**config.mk**
```make
export PLATFORM = asap7
export DESIGN_NAME = memory_access_stage
export DESIGN_NICKNAME = d
export VERILOG_FILES = /design/src/rtl/memory_access_stage.sv
export SDC_FILE = /design/constraint.sdc
export NUM_CORES = 1
export LEC_CHECK = 0
export BUFFER_PORTS_ARGS = -buffer_cell BUFx2_ASAP7_75t_R
export CORE_MARGIN = 1
export CORE_UTILIZATION = 45
export CORNER = TC
export DETAILED_ROUTE_END_ITERATION = 10
export MAX_ROUTING_LAYER = M5
export PLACE_DENSITY_LB_ADDON = 0.05
export SYNTH_ARGS = -nofsm -noshare
export SYNTH_HDL_FRONTEND = slang
export SYNTH_SLANG_ARGS = --single-unit
```
**constraint.sdc**
```tcl
# times in ps, capacitances in fF
create_clock -name clk -period 320 [get_ports clk]
set_input_delay 32 -clock clk [delete_from_list [all_inputs] [get_ports clk]]
set_output_delay 32 -clock clk [all_outputs]
set_load 10 [all_outputs]
```
**src/rtl/memory_access_stage.sv**
```systemverilog
// memory_access_stage: load/store stage with an IDLE/ACCESS/DONE data-bus handshake.
// Define MEMORY_ACCESS_TIMEOUT_EN to abort a bus wait after TIMEOUT_CYCLES cycles in ACCESS.
module memory_access_stage #(
   parameter int TIMEOUT_CYCLES = 64,
   parameter int ADDRESS_WIDTH = 32
) (
   input  logic                     clk,
   input  logic                     rst_n,
   input  logic                     ex_valid,
   output logic                     ex_ready,
   input  logic [31:0]              alu_out,
   input  logic [31:0]              store_data,
   input  logic                     mem_read,
   input  logic                     mem_write,
   input  logic [2:0]               funct3,
   input  logic [4:0]               rd_addr,
   input  logic                     reg_write,
   output logic                     dmem_req,
   output logic                     dmem_we,
   output logic [ADDRESS_WIDTH-1:0] dmem_addr,
   output logic [3:0]               dmem_wstrb,
   output logic [31:0]              dmem_wdata,
   input  logic                     dmem_ack,
   input  logic [31:0]              dmem_rdata,
   output logic                     wb_valid,
   output logic [4:0]               wb_rd,
   output logic [31:0]              wb_data,
   output logic                     wb_reg_write,
   output logic                     mem_exception
);
   typedef enum logic [1:0] {IDLE, ACCESS, DONE} state_t;
   state_t state;
   logic [2:0] f3_q;
   logic [1:0] off_q;
   logic rw_q, is_mem, bad_f3, misaligned, err;
   logic [7:0] lane;
   logic [15:0] half;
   logic [31:0] load_data, st_wdata;
   logic [3:0] st_wstrb;
`ifdef MEMORY_ACCESS_TIMEOUT_EN
   logic [7:0] wait_cnt;
`endif

   if (TIMEOUT_CYCLES < 1 || TIMEOUT_CYCLES > 255) begin : g_bad_timeout
      $error("TIMEOUT_CYCLES must fit the 8-bit wait counter");
   end

   assign ex_ready = state == IDLE;
   assign is_mem = mem_read | mem_write;
   assign bad_f3 = (mem_read & mem_write) |
                   (mem_read ? (funct3 == 3'b011 || funct3[2:1] == 2'b11) : funct3 >= 3'b011);
   assign misaligned = (funct3[1:0] == 2'b01 && alu_out[0]) ||
                       (funct3[1:0] == 2'b10 && alu_out[1:0] != 2'b00);
   assign err = is_mem & (bad_f3 | misaligned);
   assign st_wstrb = funct3[1:0] == 2'b00 ? 4'b0001 << alu_out[1:0] :
                     funct3[1:0] == 2'b01 ? (alu_out[1] ? 4'b1100 : 4'b0011) : 4'b1111;
   assign st_wdata = funct3[1:0] == 2'b00 ? {4{store_data[7:0]}} :
                     funct3[1:0] == 2'b01 ? {2{store_data[15:0]}} : store_data;
   assign lane = 8'(dmem_rdata >> {off_q, 3'b000});
   assign half = off_q[1] ? dmem_rdata[31:16] : dmem_rdata[15:0];
   assign load_data = f3_q == 3'b000 ? {{24{lane[7]}}, lane} :
                      f3_q == 3'b001 ? {{16{half[15]}}, half} :
                      f3_q == 3'b100 ? {24'b0, lane} :
                      f3_q == 3'b101 ? {16'b0, half} : dmem_rdata;

   always_ff @(posedge clk or negedge rst_n) begin
      if (!rst_n) begin
         state <= IDLE;
         dmem_req <= 1'b0;
         dmem_we <= 1'b0;
         dmem_addr <= '0;
         dmem_wstrb <= '0;
         dmem_wdata <= '0;
         wb_valid <= 1'b0;
         wb_rd <= '0;
         wb_data <= '0;
         wb_reg_write <= 1'b0;
         mem_exception <= 1'b0;
         f3_q <= '0;
         off_q <= '0;
         rw_q <= 1'b0;
`ifdef MEMORY_ACCESS_TIMEOUT_EN
         wait_cnt <= '0;
`endif
      end else begin
         wb_valid <= 1'b0;
         mem_exception <= 1'b0;
         case (state)
            IDLE:
               if (ex_valid) begin
                  wb_rd <= rd_addr;
                  if (is_mem && !err) begin
                     state <= ACCESS;
                     dmem_req <= 1'b1;
                     dmem_we <= mem_write;
                     dmem_addr <= ADDRESS_WIDTH'({alu_out[31:2], 2'b00});
                     dmem_wstrb <= mem_write ? st_wstrb : 4'b0000;
                     dmem_wdata <= mem_write ? st_wdata : 32'h0;
                     f3_q <= funct3;
                     off_q <= alu_out[1:0];
                     rw_q <= mem_read & reg_write & (rd_addr != 5'd0);
`ifdef MEMORY_ACCESS_TIMEOUT_EN
                     wait_cnt <= '0;
`endif
                  end else begin
                     // ALU results and rejected accesses write back straight from IDLE
                     wb_valid <= 1'b1;
                     mem_exception <= err;
                     wb_data <= err ? 32'h0 : alu_out;
                     wb_reg_write <= !err & reg_write & (rd_addr != 5'd0);
                  end
               end
            ACCESS:
               if (dmem_ack) begin
                  state <= DONE;
                  dmem_req <= 1'b0;
                  dmem_we <= 1'b0;
                  wb_valid <= 1'b1;
                  wb_data <= dmem_we ? 32'h0 : load_data;
                  wb_reg_write <= rw_q;
               end
`ifdef MEMORY_ACCESS_TIMEOUT_EN
               else if (wait_cnt == 8'(TIMEOUT_CYCLES - 1)) begin
                  state <= IDLE;
                  dmem_req <= 1'b0;
                  dmem_we <= 1'b0;
                  wb_valid <= 1'b1;
                  mem_exception <= 1'b1;
                  wb_reg_write <= 1'b0;
               end else
                  wait_cnt <= wait_cnt + 8'd1;
`endif
            DONE: state <= IDLE;
            default: state <= IDLE;
         endcase
      end
   end
endmodule

```
==> results of run 1 <==
[per-stage QoR]
step,utilization (%),std cells
2_1_floorplan,-,904
3_3_place_gp,55.2,1199
3_5_place_dp,55.2,1199
4_1_cts,59.3,1289
5_1_grt,59.6,1300
6_report,59.6,1300
[final cells by class]
| cell class | instances | area (sq um) | share of cell area, % |
|---|---|---|---|
| multi-input cells | 483 | 50.2 | 36.6 |
| repair buffers | 315 | 24.1 | 17.5 |
| flip-flops and latches | 116 | 44.0 | 32.0 |
| inverters | 124 | 5.50 | 4.00 |
| clock buffers | 20 | 3.95 | 2.88 |
| tie cells | 118 | 5.16 | 3.76 |
| clock inverters | 12 | 1.17 | 0.850 |
| well taps | 112 | 3.27 | 2.38 |
[metal layers]
metal / GRT usage [%] / up-vias / routed length (microns)
M6: - / 0 / 0
M7: - / - / 0
M3: 22.6 / 537 / 1340
M2: 25.3 / 4634 / 1040
M4: 3.40 / 126 / 257
M1: - / 3313 / -
M5: 3.65 / 0 / 116
[registers in the layout (all words and copies together), names as in the netlist]
name,cells
off_q,2
state,2
dmem_we,1
dmem_wdata,32
rw_q,1
dmem_addr,30
wb_reg_write,1
f3_q,3
wb_rd,5
mem_exception,1
wb_valid,1
dmem_req,1
dmem_wstrb,4
wb_data,32
[worst max-delay path by stage]
stage                         start                        to  slack, ps  depth (start not counted)
3_5_place_dp              funct3[1]  wb_reg_write$_DFFE_PN0P_         24                          7
6_report       state[1]$_DFFE_PN0P_   wb_data[30]$_DFFE_PN0P_          6                          6
4_1_cts        state[1]$_DFFE_PN0P_  wb_reg_write$_DFFE_PN0P_         25                          6
2_1_floorplan  state[1]$_DFFE_PN0P_   wb_data[10]$_DFFE_PN0P_         21                          7
3_3_place_gp              funct3[1]  wb_reg_write$_DFFE_PN0P_         25                          7
5_1_grt        state[1]$_DFFE_PN0P_   wb_data[30]$_DFFE_PN0P_          4                          6
[power groups by stage]
stage          Clock [uW]  Combinational [uW]  Sequential (uW)
2_1_floorplan           0                 876              558
3_3_place_gp            0                1080              562
3_5_place_dp            0                1080              563
4_1_cts               492                1100              556
5_1_grt               507                1130              561
6_report              486                1090              556
[cells in the final DEF (no fill, tap or decap), types with 3 or more instances in the layout]
cell type	n
OA31x2	31
OR2x2	4
NOR2x1	4
AND2x2	91
TIEHIx1	116
OA211x2	8
DFFASRHQNx1	116
OAI21x1	3
BUFx3	17
NAND2x1	4
OA21x2	61
BUFx2	287
BUFx10	19
AO22x1	16
BUFx6f	10
INVx1	122
OA22x2	13
AND4x1	3
INVx4	3
INVx5	5
AO21x1	153
OR3x1	6
INVx6	3
AND3x1	70
[critical path, cell delays in order, from the launching register on]
cell and delay, ps:
DFFASRHQNx1 79, AND2x2 33, NAND2x1 10, OR4x1 51, NAND2x2 16, BUFx10 30, OA31x2 48
[cells by family after synthesis]
logic type             share of synthesized area, %
flip-flops                                     42.0
AND/OR/NAND/NOR                                16.3
AO/OA/AOI/OAI                                  31.6
buffers and inverters                          10.1
other                                        0.0835
==> run metrics, run 1 <==
post-CTS setup buffers=0; Layout Nets=about 1300; die width=about 17 microns; CP Class=reg -> reg; Switching Fraction=a little under half; Synth Flop Type=DFFASRHQNx1; Hold Buf Count CTS=slightly below 60; Synth warnings=1; Fin Hold WS=3.73 ps; 1st-pass router iterations=4; post-synth cell types=36; Total Routed Length=~2800 microns; total track usage=around 15%; Slew Limit Fails=0; placed cell areas=approximately 130 sq um; largest net degree at the start of global routing=49; fin crit share=a little over nine tenths; CTS tree=built; Reg2Reg Depth=6; Initial Util=45.5%; Inserted Diodes=0; via/cell ratio=roughly 6.6; Sink Count=approximately 120; GPL Wtd Cong=roughly 0.61; Post-Syn Instances=788; ys async rst share=100%; Synth Area per Inst=0.133 sq um; # port buffers=219; VDD IR max=between 0.006 and 0.007 V; die height=roughly 17 microns; clock root buffer=BUFx4; vias in the first global route=between 8000 and 9000; Final ANT Viol Nets=0; first-pass GRT wire length=approximately 4300 microns; Rows=between 50 and 60; P per Cell Area=around 16000 nW/um^2; CTS Buf Count=17; switching power=roughly 970 uW; die area=around 300 sq um; core footprint=between 200 and 250 sq um; register area share after synthesis=between 40% and 50%; Cell Area, Synth=about 100 sq um; Comb pwr share=between 50% and 60%; Setup WS post-layout=approximately 6.4 ps; final setup TNS=0 ps; outcome=finished, final reports clean; number of DRC markers in iteration 0=208; Clk pin slew, worst setup/hold paths=between 10 and 15 ps; clk buf depth=2; clock power share=between 20% and 30%; Setup crit start kind=flop; post-CTS resize count=0; Slew @ Worst Pin=around 150 ps; Lkg Pwr=just over 0.1 uW; Cell Int Power=between 1000 and 1500 uW; Yosys reg bits=between 100 and 150; Hold Path Class=in -> async; Fillers=approximately 1400; drc violations=0; leading area contributor after synthesis=DFFASRHQNx1; Ports=222; total design power=about 2100 uW; clock latency on the worst-skew pair=83 ps; Fmax=between 3000 and 4000 MHz; worst-path fanout max=34; grt ovf=0; final instance area=137 sq um; setup slack after placement=about 24 ps; Worst EP required=between 300 and 400 ps; RSZ-0062 raised after global routing=no; layout cell share with drive strength beyond 1=47.4%; Worst Path Arrival=376 ps; area share of the largest cell type after synthesis=about two fifths; max-capacitance violation count=0; FF-to-FF Start=state[1]$_DFFE_PN0P_; R2R Path End=wb_data[30]$_DFFE_PN0P_; final-report hold violation count=0; Area Overhead vs Synth=31.0%; fin crit period=between 300 and 400 ps; most frequent cell after synthesis=AO21x1; Final HPWL DP=2030 microns; Setup Viol. Count Final=0; H-tree level count=4; Area contributors post-synth=DFFASRHQNx1 (42%), AO21x1 (13%), AND2x2 (7.6%); WL/cell=approximately 2.1 microns; Rel. slew slack=around 54%; reg2reg setup slack=roughly 6.4 ps; Sequential Power Share=26.0%; DR vias=approximately 8600; Setup Skew=between 4 and 5 ps; Critical Path End Type=flop; commonest cells in the netlist=AO21x1 (153), INVx1 (122), DFFASRHQNx1 (116)
(Power assumes the default switching activity.)
==> run 2: changes to the inputs <==
==> constraint.sdc (replaced) <==
# times in ps, capacitances in fF
create_clock -name clk -period 315 [get_ports clk]
set_input_delay 31.5 -clock clk [delete_from_list [all_inputs] [get_ports clk]]
set_output_delay 31.5 -clock clk [all_outputs]
set_load 10 [all_outputs]
==> run 2 against run 1 <==
Effect of this change:
- sequential share of layout area down 0.081 points
- critical path depth unchanged
- first-iteration DRC count is 14% lower
- die area unchanged
- core utilization increased by 0.15 points
- final cell count is 0.62% higher
- global-route usage decreased by 0.086 points
==> run metrics, run 2 (synthesized netlist as in run 1, its figures left out) <==
Setup crit start kind=flop (unchanged); layout cell share with drive strength beyond 1=47.7% (was 47.4%); total track usage=14.5% (was 14.6%); core footprint=230 sq um (unchanged); Crit-path slowest cell=DFFASRHQNx1 (unchanged); max-capacitance violation count=0 (unchanged); Hold Startpoint=alu_out[13]; Hold Path Class=in -> reg (was in -> async); H-tree level count=4 (unchanged); vias in the first global route=8129 (was 8218); number of DRC markers in iteration 0=178 (was 208); WL/cell=2.12 microns (about the same); Total Routed Length=2780 microns (was 2760 microns); worst-path fanout max=33 (was 34); die area=298 sq um (unchanged); Fin Hold WS=4.11 ps (was 3.73 ps); Inserted Diodes=0 (unchanged); CTS tree=built (unchanged); Setup Skew=4.18 ps (was 4.63 ps); first-pass GRT wire length=4240 microns (was 4280 microns); post-CTS setup buffers=0 (unchanged); Final ANT Viol Nets=0 (unchanged); Slew @ Worst Pin=202 ps (was 147 ps); Layout Nets=1294 (was 1286); Final HPWL DP=2050 microns (was 2030 microns); GPL Wtd Cong=0.608 (was 0.613); clock root buffer=BUFx4 (unchanged); Ports=222 (unchanged); Area Overhead vs Synth=31.3% (was 31.0%); grt ovf=0 (unchanged); VDD IR max=0.00530 V (was 0.00608 V); Lkg Pwr=0.102 uW (about the same); Slew Limit Fails=0 (unchanged); fin crit period=293 ps (was 314 ps); Critical Path End Type=flop (unchanged); 1st-pass router iterations=6 (was 4); CP Class=reg -> reg (unchanged); RSZ-0062 raised after global routing=no (unchanged); Setup Viol. Count Final=0 (unchanged); M3 WL=1350 microns (was 1340 microns); post-CTS resize count=0 (unchanged); largest registers=dmem_wdata: 32 flops, wb_data: 32 flops, dmem_addr: 30 flops (unchanged); Initial Util=45.5% (unchanged); slowest stage delay, CP=79 ps (about the same); Rel. slew slack=36.8% (was 54.1%); outcome=finished, final reports clean (unchanged); via/cell ratio=6.65 (was 6.62); clock latency on the worst-skew pair=82 ps (was 83 ps); drc violations=0 (unchanged); Fillers=1365 (was 1374); CP Launch Point=state[1]$_DFFE_PN0P_ (unchanged); Fmax=3410 MHz (was 3190 MHz); die width=17.3 microns (unchanged); WL M2=1040 microns (about the same); largest net degree at the start of global routing=49 (unchanged); WL M4=248 microns (was 257 microns); die height=17.3 microns (unchanged); final-report hold violation count=0 (unchanged); most common cell after layout, fill and taps aside=BUFx2 (unchanged); Worst Path Arrival=354 ps (was 376 ps); clk buf depth=2 (unchanged); max layer used=M5 (unchanged); fin crit share=93.2% (was 98.0%); P per Cell Area=15600 nW/um^2 (was 15500 nW/um^2); most frequent cells in the layout=BUFx2 (297), AO21x1 (153), INVx1 (122) (was BUFx2 (287), AO21x1 (153), INVx1 (122)); Clk pin slew, worst setup/hold paths=15 ps (about the same); Sink Count=116 (unchanged); # port buffers=219 (unchanged); final setup TNS=0 ps (unchanged); DR vias=8698 (was 8610); CP cell instances=AND2x2, NAND2x1, OR4x1, BUFx6f, OA211x2, AOI22x1 (was AND2x2, NAND2x1, OR4x1, NAND2x2, BUFx10, OA31x2); CTS Buf Count=17 (unchanged); Rows=56 (unchanged); Worst EP required=376 ps (was 382 ps); FF-to-FF Start=state[1]$_DFFE_PN0P_ (unchanged)
[run 2: critical path: cells and delay by family (launching register included)]
kind / cells / cell delay (ps)
compound gates: 2 / 62
flops: 1 / 79
buf+inv: 1 / 32
simple gates: 3 / 93
[run 2: final cells by class]
class                   instances  area, sq um  area share, %
inverters                     124         5.50           3.99
clock inverters                11        0.933          0.678
clock buffers                  21         3.89           2.83
flip-flops and latches        116         44.0           32.0
tie cells                     118         5.16           3.75
multi-input cells             483         50.2           36.5
repair buffers                323         24.7           18.0
well taps                     112         3.27           2.37
[run 2: repair_timing]
action                                 CTS  global route
setup endpoints to repair                0             0
hold buffers                            61            16
endpoints found under the hold margin  121            18
[run 2: report_power, final]
part	internal (uW)	total, uW	switching [uW]
registers	523	563	40.3
clock network	267	465	198
logic	386	1120	730
total	1180	2140	969
[run 2: worst paths after layout]
check | end | slack [ps] | cells after the start
worst min register to register | dmem_req$_DFFE_PN0P_ | 57 | 1
worst max-delay path | wb_reg_write$_DFFE_PN0P_ | 22 | 6
worst min-delay path | dmem_addr[13]$_DFFE_PN0P_ | 4 | 4
max in group asynchronous | dmem_wdata[14]$_DFFE_PN0P_ | 207 | 5
min in group asynchronous | dmem_addr[15]$_DFFE_PN0P_ | 19 | 5
worst max register to register | wb_reg_write$_DFFE_PN0P_ | 22 | 6
[run 2: metal layers]
metal,vias to the layer above,GRT usage (%)
M6,0,-
M5,0,3.91
M2,4714,25.0
M4,131,3.52
M7,-,-
M1,3329,-
M3,524,22.3
[run 2: metrics by stage]
stage | instances | worst slack, ps | area, sq um | util, % | total power (uW)
CTS | 1292 | 21.3 | 136 | 59.3 | 2150
global route | 1308 | 15.9 | 138 | 59.8 | 2210
floorplan | 904 | 15.9 | 110 | - | 1460
finish | 1308 | 21.5 | 138 | 59.8 | 2140
global placement | 1199 | 20.5 | 127 | 55.2 | 1670
detailed placement | 1199 | 19.4 | 127 | 55.2 | 1670
